## src/rtl/rfphoenix_mem_arbiter_pkg.sv

```systemverilog
// Shared types for the memory-port arbiter: request/response payloads, tid layout and FSM states.
// The arbiter's optional I$ priority mode is selected with RFP_ARB_ICPRIO_EN.
package rfphoenix_mem_arbiter_pkg;

    localparam int NTHREADS   = 4;
    parameter int  ARB_MAXREQ = 8;

    typedef logic [2:0] ReqIdx;
    typedef logic [7:0] Tid;

    typedef struct packed {
        Tid          tid;
        logic        we;
        logic [3:0]  sel;
        logic [31:0] adr;
        logic [31:0] dat;
    } MemoryRequest;

    typedef struct packed {
        Tid          tid;
        logic        cmt;
        logic [31:0] dat;
    } MemoryResponse;

    typedef enum logic {
        ARB_IDLE = 1'b0,
        ARB_HOLD = 1'b1
    } arb_state_t;

    // tid = {sequence, requester index}
    function automatic Tid mk_tid(input logic [4:0] seq, input ReqIdx idx);
        return {seq, idx};
    endfunction

endpackage

```

## src/rtl/rfphoenix_rr_pick.sv

```systemverilog
// Combinational round-robin picker: first eligible index strictly after `last`, wrapping to 0.
module rfphoenix_rr_pick
    import rfphoenix_mem_arbiter_pkg::*;
#(
    parameter int N = 5
) (
    input  logic [N-1:0] elig,
    input  ReqIdx        last,
    output logic [N-1:0] gnt,
    output ReqIdx        idx,
    output logic         any
);

    ReqIdx idx_hi;
    ReqIdx idx_lo;
    logic  found_hi;

    // Descending scan leaves the lowest eligible index overall and the lowest one above `last`.
    always_comb begin
        idx_hi   = '0;
        idx_lo   = '0;
        found_hi = 1'b0;
        any      = 1'b0;
        for (int j = N - 1; j >= 0; j--) begin
            if (elig[j]) begin
                idx_lo = ReqIdx'(j);
                any    = 1'b1;
                if (ReqIdx'(j) > last) begin
                    idx_hi   = ReqIdx'(j);
                    found_hi = 1'b1;
                end
            end
        end
        idx = found_hi ? idx_hi : idx_lo;
        gnt = any ? (N'(1) << idx) : '0;
    end

endmodule

```

## src/rtl/rfphoenix_mem_arbiter.sv

```systemverilog
// Arbitrates requesters onto the single memory-unit port, stamps tids and routes responses back.
// Define RFP_ARB_ICPRIO_EN to give requester 0 (I$ miss) absolute priority over the thread LSUs.
module rfphoenix_mem_arbiter
    import rfphoenix_mem_arbiter_pkg::*;
#(
    parameter int NREQ   = NTHREADS + 1,
    parameter int MAXOUT = 4
) (
    input  logic                     clk_i,
    input  logic                     rst_ni,
    input  logic         [NREQ-1:0]  req_v_i,
    input  MemoryRequest [NREQ-1:0]  req_i,
    output logic         [NREQ-1:0]  req_rdy_o,
    output logic                     mreq_v_o,
    output MemoryRequest             mreq_o,
    input  logic                     mreq_rdy_i,
    input  logic                     mresp_v_i,
    input  MemoryResponse            mresp_i,
    output logic         [NREQ-1:0]  resp_v_o,
    output MemoryResponse            resp_o,
    output logic                     busy_o
);

    arb_state_t            state, state_nx;
    ReqIdx                 last;
    logic [4:0]            seq;
    logic [NREQ-1:0][2:0]  outcnt, outcnt_nx;
    logic                  err_underflow;
    logic                  uflow;

    logic [NREQ-1:0] elig, rr_elig, rr_gnt, gnt;
    logic [NREQ-1:0] inc_v, dec_v;
    ReqIdx           rr_idx, win_idx, rsp_idx;
    logic            rr_any, win_any, grant, upd_last, rsp_hit;
    MemoryRequest    grant_req;

    always_comb begin
        elig = '0;
        for (int n = 0; n < NREQ; n++) begin
            elig[n] = req_v_i[n] && (outcnt[n] < 3'(MAXOUT));
        end
    end

`ifdef RFP_ARB_ICPRIO_EN
    assign rr_elig = elig & ~NREQ'(1);
`else
    assign rr_elig = elig;
`endif

    rfphoenix_rr_pick #(.N(NREQ)) u_rr_pick (
        .elig (rr_elig),
        .last (last),
        .gnt  (rr_gnt),
        .idx  (rr_idx),
        .any  (rr_any)
    );

    always_comb begin
        gnt      = rr_gnt;
        win_idx  = rr_idx;
        win_any  = rr_any;
        upd_last = 1'b1;
`ifdef RFP_ARB_ICPRIO_EN
        // I$ wins outright and leaves the thread rotation where it was.
        if (elig[0]) begin
            gnt      = NREQ'(1);
            win_idx  = '0;
            win_any  = 1'b1;
            upd_last = 1'b0;
        end
`endif
    end

    always_ff @(posedge clk_i or negedge rst_ni) begin
        if (!rst_ni) state <= ARB_IDLE;
        else         state <= state_nx;
    end

    always_comb begin
        state_nx  = state;
        grant     = 1'b0;
        req_rdy_o = '0;
        case (state)
            ARB_IDLE: begin
                if (win_any) begin
                    grant     = 1'b1;
                    req_rdy_o = gnt;
                    state_nx  = ARB_HOLD;
                end
            end
            ARB_HOLD: begin
                if (mreq_rdy_i) state_nx = ARB_IDLE;
            end
            default: state_nx = ARB_IDLE;
        endcase
    end

    always_comb begin
        grant_req = '0;
        for (int n = 0; n < NREQ; n++) begin
            if (gnt[n]) grant_req = req_i[n];
        end
        grant_req.tid = mk_tid(seq, win_idx);
    end

    // Request output register: loaded on grant, held until the memory unit takes it.
    always_ff @(posedge clk_i or negedge rst_ni) begin
        if (!rst_ni) begin
            mreq_v_o <= 1'b0;
            mreq_o   <= '0;
            seq      <= '0;
            last     <= ReqIdx'(NREQ - 1);
        end else if (grant) begin
            mreq_v_o <= 1'b1;
            mreq_o   <= grant_req;
            seq      <= seq + 5'd1;
            if (upd_last) last <= win_idx;
        end else if (state == ARB_HOLD && mreq_rdy_i) begin
            mreq_v_o <= 1'b0;
        end
    end

    assign rsp_idx = mresp_i.tid[2:0];
    assign rsp_hit = mresp_v_i && (int'(rsp_idx) < NREQ);

    // Response output register: one-cycle strobe, out-of-range indices dropped.
    always_ff @(posedge clk_i or negedge rst_ni) begin
        if (!rst_ni) begin
            resp_v_o <= '0;
            resp_o   <= '0;
        end else begin
            resp_v_o <= '0;
            if (mresp_v_i) begin
                resp_o <= mresp_i;
                if (rsp_hit) resp_v_o <= NREQ'(1) << rsp_idx;
            end
        end
    end

    assign inc_v = grant ? gnt : '0;
    assign dec_v = (rsp_hit && mresp_i.cmt) ? (NREQ'(1) << rsp_idx) : '0;

    // A grant and a final beat on the same requester cancel; a decrement at zero saturates.
    always_comb begin
        outcnt_nx = outcnt;
        uflow     = 1'b0;
        for (int n = 0; n < NREQ; n++) begin
            if (inc_v[n] && !dec_v[n]) begin
                outcnt_nx[n] = outcnt[n] + 3'd1;
            end else if (dec_v[n] && !inc_v[n]) begin
                if (outcnt[n] == 3'd0) uflow = 1'b1;
                else                   outcnt_nx[n] = outcnt[n] - 3'd1;
            end
        end
    end

    always_ff @(posedge clk_i or negedge rst_ni) begin
        if (!rst_ni) begin
            outcnt        <= '0;
            err_underflow <= 1'b0;
        end else begin
            outcnt        <= outcnt_nx;
            err_underflow <= err_underflow | uflow;
        end
    end

    logic unused_err;
    assign unused_err = err_underflow;

    assign busy_o = mreq_v_o | (|outcnt);

endmodule

```

## config.mk

```make
export PLATFORM = ihp-sg13g2
export DESIGN_NAME = rfphoenix_mem_arbiter
export DESIGN_NICKNAME = d
export VERILOG_FILES = /design/src/rtl/rfphoenix_mem_arbiter_pkg.sv /design/src/rtl/rfphoenix_rr_pick.sv /design/src/rtl/rfphoenix_mem_arbiter.sv
export SDC_FILE = /design/constraint.sdc
export NUM_CORES = 1
export LEC_CHECK = 0
export BUFFER_PORTS_ARGS = -buffer_cell sg13g2_buf_2
export CAP_MARGIN = 15
export CORE_MARGIN = 25
export CORE_UTILIZATION = 30
export DETAILED_ROUTE_END_ITERATION = 12
export PLACE_DENSITY = 0.66
export SLEW_MARGIN = 0
export SYNTH_ARGS = -nofsm -noshare
export SYNTH_HDL_FRONTEND = slang
export SYNTH_HIERARCHICAL = 1
export SYNTH_SLANG_ARGS = --single-unit
```

## constraint.sdc

```tcl
create_clock -name clk_i -period 1.8 [get_ports clk_i]
set_input_delay 0.18 -clock clk_i [delete_from_list [all_inputs] [get_ports clk_i]]
set_output_delay 0.18 -clock clk_i [all_outputs]
set_load 0.02 [all_outputs]
```

==> flow_metrics.py, run 1 <==
metrics = {
    "status": {
        "status": "finished with violations",
        "violations": "fanout limit, setup timing",
    },
    "clock_tree": {
        "cts_buffers": 49,
        "cts-root-buf": "buf_8",
        "cts_tree": "built",
        "clk_path_buf_depth": 3,
        "cts.sinks": 146,
        "clock_latency_ns": 0.36,
        "clk_pin_slew_ns": 0.03,
        "cts_htree_levels": 5,
    },
    "worst_hold_path": {
        "hold_path_end": "resp_o[18]",
        "hold_depth": 2,
        "hp-start": "mresp_i[18]",
        "min_path_type": "in -> reg",
    },
    "critical_path": {
        "worstSetupEndpointType": "output pin",
        "crit_fanout": 2,
        "r2r_slack_ns": 0.07,
        "path_class": "reg -> out",
        "worstReg2RegStart": "outcnt[8]",
        "cp-start-kind": "flop",
        "cp.arrival_ns": 1.64,
        "ff2ff_path_depth": 13,
        "r2r_end": "mreq_o[36]",
        "critPathRequiredTime_ns": 1.62,
    },
    "synthesis": {
        "yosysTopAreaCellShare_pct": 43.6,
        "synth_compound_area_share_pct": 28.8,
        "syn_nets": 1547,
        "synthSimpleGateAreaFrac_pct": 8.82,
        "synth_xor_area_share_pct": 0.885,
        "syn_area_per_cell_um2": 14.8,
        "synth_cell_type_count": 33,
        "ys_top_cells_by_count": "o21ai_1 (218), inv_1 (161), a21oi_1 (155)",
        "ys_seq_area_share_pct": 43.6,
        "synthMuxAreaShare_pct": 5.31,
        "synth_cells": 1112,
        "synth_seq_cells": 146,
        "yosysMostFrequentCell": "o21ai_1",
        "synth.area.top_cells": "dfrbpq_1 (44%), o21ai_1 (12%), a21oi_1 (8.6%), a221oi_1 (7.3%), inv_1 (5.3%)",
        "synth_comb_area_leader": "compound AO/OA/AOI/OAI gates",
        "yosysWarningCount": 4,
        "yosysTopAreaCell": "dfrbpq_1",
        "synth.cell_area_um2": 16400,
        "synth_flop_cell": "dfrbpq_1",
    },
    "final_layout": {
        "fin_util_pct": 46.0,
        "antenna_cells": 0,
        "nets": 2287,
        "syn_to_final_growth_pct": 50.8,
        "drive_gt1_share_pct": 37.9,
    },
    "sta": {
        "period_share_pct": 101,
        "skew_ns": 0.00602,
        "max-slew-margin-rel_pct": 89.6,
        "drv_fanout": 1,
        "setup_violations": 1,
        "hold_ws_ns": 0.0233,
        "rsz0062_at_grt": "true",
        "finalMaxSlewViolations": 0,
        "layout_min_cycle_time_ns": 1.82,
        "finalHoldViolations": 0,
        "fin_tns_setup_ns": -0.0197,
        "tightest_slew_ns": 0.260,
        "worst_slack_ns": -0.0197,
        "timing.fmax_mhz": 550,
    },
    "floorplanning": {
        "nWellTaps": 0,
        "core_region_area_um2": 53800,
        "dieWidth_um": 284,
        "die_h_um": 284,
        "initial_core_util_pct": 30.5,
        "io_pins": 565,
        "rows": 61,
        "die_area_um2": 80600,
    },
    "global_route": {
        "track_usage_pct": 10.1,
        "grt_overflow": 0,
        "grt_first_pass_wirelength_mm": 90.4,
        "grt_max_degree": 17,
        "antenna_found_initial": 0,
        "grt_pass1_vias": 11300,
    },
    "detailed_routing": {
        "dr_wl_metal3_mm": 33.6,
        "route.layer.metal2.wl_mm": 29.5,
        "wirelength_mm": 65.3,
        "vias": 11100,
        "drtPass1Iterations": 5,
        "vias_per_cell": 5.93,
        "drt_iter0_drc": 621,
        "drc": 0,
        "dr_wl_metal4_mm": 2.22,
        "top_layer_used": "Metal5",
        "wl_per_cell_um": 35.0,
        "antenna_left": 0,
    },
    "job": {
        "cap_viol_max_count": 0,
    },
    "pwr": {
        "ir_drop_mv": 15.6,
        "p_leak_uw": 2.02,
        "power_density_nw_per_um2": 787,
    },
    "place": {
        "dp_slack_ns": -0.171,
        "gp_congestion": 0.662,
        "dpl.hpwl_mm": 53.4,
        "port_buffers": 524,
    },
}
## metrics by stage
step,cell area (um^2),cells,total power (uW)
final,24700,1864,19500
after global routing,24700,1864,20700
after CTS,24300,1846,19100
after detailed placement,22000,1735,15000
after global placement,22000,1733,14800
after floorplan,16400,1112,11400
## kinds of logic after synthesis
family,count (synthesis)
mux,48
flops,146
buf+inv,270
xor+xnor,10
simple gates,170
compound gates,468
## cell type report
class	count	area [um^2]
clock inverters	14	76.2
multi-input cells	696	7260
flip-flops and latches	146	7170
repair buffers	797	7820
fillers	3197	29100
clock buffers	49	1500
inverters	162	907
## timing repair
item / in CTS / in global routing
pin swaps: 3 / 49
gates resized for setup: 17 / 55
hold buffers: 28 / 5
endpoints found under the hold margin: 29 / 5
endpoints found under the setup margin: 37 / 77
setup buffers: 20 / 17
## critical path: stages (launching register included)
cell	delay, ns
dfrbpq_2	0.19
nor2b_2	0.07
or2_1	0.10
nand3_1	0.11
or3_1	0.17
a221oi_1	0.17
buf_2	0.13
nand3b_1	0.11
buf_2	0.12
inv_4	0.03
buf_8	0.07
## sequential cells by signal, summed over array words and instances, names as in the netlist
register,flops
mreq_o,77
resp_o,41
outcnt,15
resp_v_o,5
seq,5
last,1
mreq_v_o,1
state,1
## routing by layer
metal	track usage (%)	vias to the layer above
Metal2	21.7	5230
Metal4	0.318	6
Metal3	18.7	357
Metal5	0	-
Metal1	-	5466
## worst max path at each step
stage,startpoint,end,slack (ns),cells past startpoint
3_5_place_dp,req_v_i[1],mreq_o[47],-0.17,14
4_1_cts,outcnt[11],req_rdy_o[3],-0.01,10
3_3_place_gp,req_v_i[2],mreq_o[59],-0.1,12
2_1_floorplan,req_v_i[2],mreq_o[11],0.26,11
6_report,outcnt[8],req_rdy_o[3],-0.02,10
5_1_grt,outcnt[8],req_rdy_o[3],-0.16,10
## cells in the final DEF (no fill, tap or decap), drive strengths merged, types with 6 or more instances in the layout
cell type,n
a21o,7
a21oi,155
a221oi,82
a22oi,6
and2,13
buf,813
dfrbpq,146
dlygate4sd3,33
inv,176
mux2,48
nand2,75
nand2b,6
nand3,10
nand3b,6
nor2,27
nor2b,12
o21ai,218
xnor2,9
## power by group
group | switching (uW) | total [uW] | internal, uW
registers | 499 | 6550 | 6050
clock network | 1200 | 3860 | 2660
logic | 5170 | 9050 | 3880
No activity file was read; power rests on OpenSTA's default activity.
==> run 2, diff against run 1 <==
CELL_PAD_IN_SITES_DETAIL_PLACEMENT = 1   (was default)
CELL_PAD_IN_SITES_GLOBAL_PLACEMENT = 2   (was default)
CORE_UTILIZATION = 27   (was 30)
GPL_TIMING_DRIVEN = 0   (was default)
PLACE_DENSITY = 0.92   (was 0.66)
==> run 2 against run 1 <==
  * Via count up 7.6%
  * Global-route usage up 1.4 points
  * Design area grew 5.0%
  * Fmax is 8.8% lower
  * Power is 9.3% higher
  * Cell count increased by 1.6%
  * The flow still finishes with violations (fanout limit, setup timing)
==> flow_metrics.py, run 2 (synthesis gave the netlist of run 1 again) <==
metrics = {
    "final_layout": {
        "largest-register": "mreq_o",
        "final_cell_mix": "buf_2 (562), o21ai_1 (218), inv_1 (169), a21oi_1 (144), dfrbpq_1 (138)",
        "fillers": 4254,
        "nets": 2317,
        "layout_commonest_cell": "buf_2",
        "antenna_cells": 0,
        "reg_top3": "mreq_o x77, resp_o x41, outcnt x15",
        "drive_gt1_share_pct": 40.4,
        "syn_to_final_growth_pct": 58.3,
        "largest_register_ffs": 77,
        "fin_cells": 1894,
    },
    "floorplanning": {
        "core_region_area_um2": 59500,
        "initial_core_util_pct": 27.6,
        "die_area_um2": 87900,
        "dieWidth_um": 297,
        "rows": 64,
        "nWellTaps": 0,
        "die_h_um": 297,
        "io_pins": 565,
    },
    "detailed_routing": {
        "vias_per_cell": 6.28,
        "antenna_left": 0,
        "vias": 11900,
        "drc": 0,
        "drtPass1Iterations": 5,
        "wirelength_mm": 81.2,
        "drt_iter0_drc": 736,
        "wl_per_cell_um": 42.9,
    },
    "job": {
        "cap_viol_max_count": 0,
    },
    "sta": {
        "rsz0062_at_grt": "true",
        "timing.fmax_mhz": 501,
        "setup_violations": 62,
        "drv_fanout": 1,
        "period_share_pct": 111,
        "max-slew-margin-rel_pct": 88.1,
        "hold_ws_ns": 0.0345,
        "layout_min_cycle_time_ns": 2.00,
        "finalMaxSlewViolations": 0,
        "worst_slack_ns": -0.196,
        "tightest_slew_ns": 0.298,
        "finalHoldViolations": 0,
        "skew_ns": 0.0129,
    },
    "global_route": {
        "grt_overflow": 0,
        "antenna_found_initial": 0,
        "grt_pass1_vias": 12300,
        "grt_max_degree": 17,
        "grt_first_pass_wirelength_mm": 110,
        "track_usage_pct": 11.5,
    },
    "place": {
        "dp_slack_ns": -0.779,
        "port_buffers": 523,
        "gp_congestion": 0.630,
        "dpl.hpwl_mm": 63.4,
        "dp.cells": 1742,
    },
    "critical_path": {
        "path_class": "reg -> out",
        "crit_fanout": 4,
        "cp-start-kind": "flop",
        "cp.arrival_ns": 1.82,
        "worstSetupEndpointType": "output pin",
        "critPathRequiredTime_ns": 1.62,
    },
    "clock_tree": {
        "cts_htree_levels": 5,
        "cts-root-buf": "buf_8",
        "clk_pin_slew_ns": 0.03,
        "cts_tree": "built",
        "cts.sinks": 146,
        "clk_path_buf_depth": 3,
        "cts_buffers": 49,
        "clock_latency_ns": 0.37,
    },
    "status": {
        "status": "finished with violations",
        "violations": "fanout limit, setup timing",
    },
    "pwr": {
        "power_density_nw_per_um2": 819,
        "ir_drop_mv": 7.42,
        "p_leak_uw": 2.13,
    },
    "worst_hold_path": {
        "min_path_type": "in -> reg",
    },
}
run 2: cell types whose count changed in the layout (fill, tap and decap cells not counted), moves of 10 or more:
cell / change
buf_2: -10
buf_8: +23
buf_16: +10
buf_4: +23
buf_1: -22
run 2: worst max-delay path: stages (launching register included):
cell and delay (ns):
dfrbpq_2 0.19, nor2b_2 0.06, buf_1 0.10, nor2_2 0.08, nand3_1 0.13, or3_1 0.18
a221oi_1 0.17, buf_2 0.18, nand3b_1 0.11, buf_2 0.11, inv_2 0.05, buf_8 0.08
run 2: routing by layer:
layer / part of all wire (%) / GRT usage, % / wire length, um / vias up
Metal5: 0.13 / 0 / 106 / -
Metal4: 3.3 / 0.318 / 2660 / 13
Metal3: 49 / 20.0 / 39400 / 354
Metal2: 48 / 26.3 / 39000 / 5973
Metal1: - / - / - / 5557
run 2: timing repair:
item | in CTS | in global routing
resized for setup | 149 | 116
endpoints found under the setup margin | 88 | 85
hold buffers | 39 | 0
gates cloned | 0 | 0
hold endpoints to repair | 40 | 0
pin swaps | 52 | 109
setup buffers | 23 | 29
run 2: layout make-up:
type / count / area [um^2] / share of cell area, %
clock buffers: 49 / 1500 / 5.79
repair buffers: 721 / 7500 / 28.9
multi-input cells: 696 / 7320 / 28.2
clock inverters: 14 / 76.2 / 0.293
inverters: 162 / 909 / 3.50
flip-flops and latches: 146 / 7170 / 27.6
plain buffers: 106 / 1500 / 5.78
run 2: final timing paths:
path | from | end | slack [ns] | cells past startpoint
worst min-delay path | req_i[327] | mreq_o[19] | 0.03 | 3
worst min register to register | seq[0] | seq[0] | 0.28 | 1
worst max-delay path | outcnt[5] | req_rdy_o[3] | -0.20 | 11
max in group asynchronous | rst_ni | mreq_o[74] | 0.38 | 7
worst max register to register | outcnt[5] | mreq_o[56] | -0.17 | 14
min in group asynchronous | rst_ni | outcnt[14] | 0.41 | 3
run 2: report_power, final:
| part | internal, uW | total [uW] | switching (uW) |
|---|---|---|---|
| Sequential | 6050 | 6530 | 480 |
| Clock | 2660 | 4010 | 1340 |
| Combinational | 4750 | 10700 | 5980 |
| Total | 13500 | 21300 | 7810 |
run 2: metrics by stage:
step / setup TNS [ns] / util [%] / instance area [um^2] / total power (uW)
after floorplan: 0 / - / 16400 / 11400
after global placement: -82.12 / 35.6 / 21200 / 14400
after detailed placement: -32.84 / 36.9 / 21900 / 15200
after CTS: -0.643 / 42.1 / 25000 / 20200
after global routing: -12.32 / 43.7 / 26000 / 22500
final: -2.95 / 43.7 / 26000 / 21300
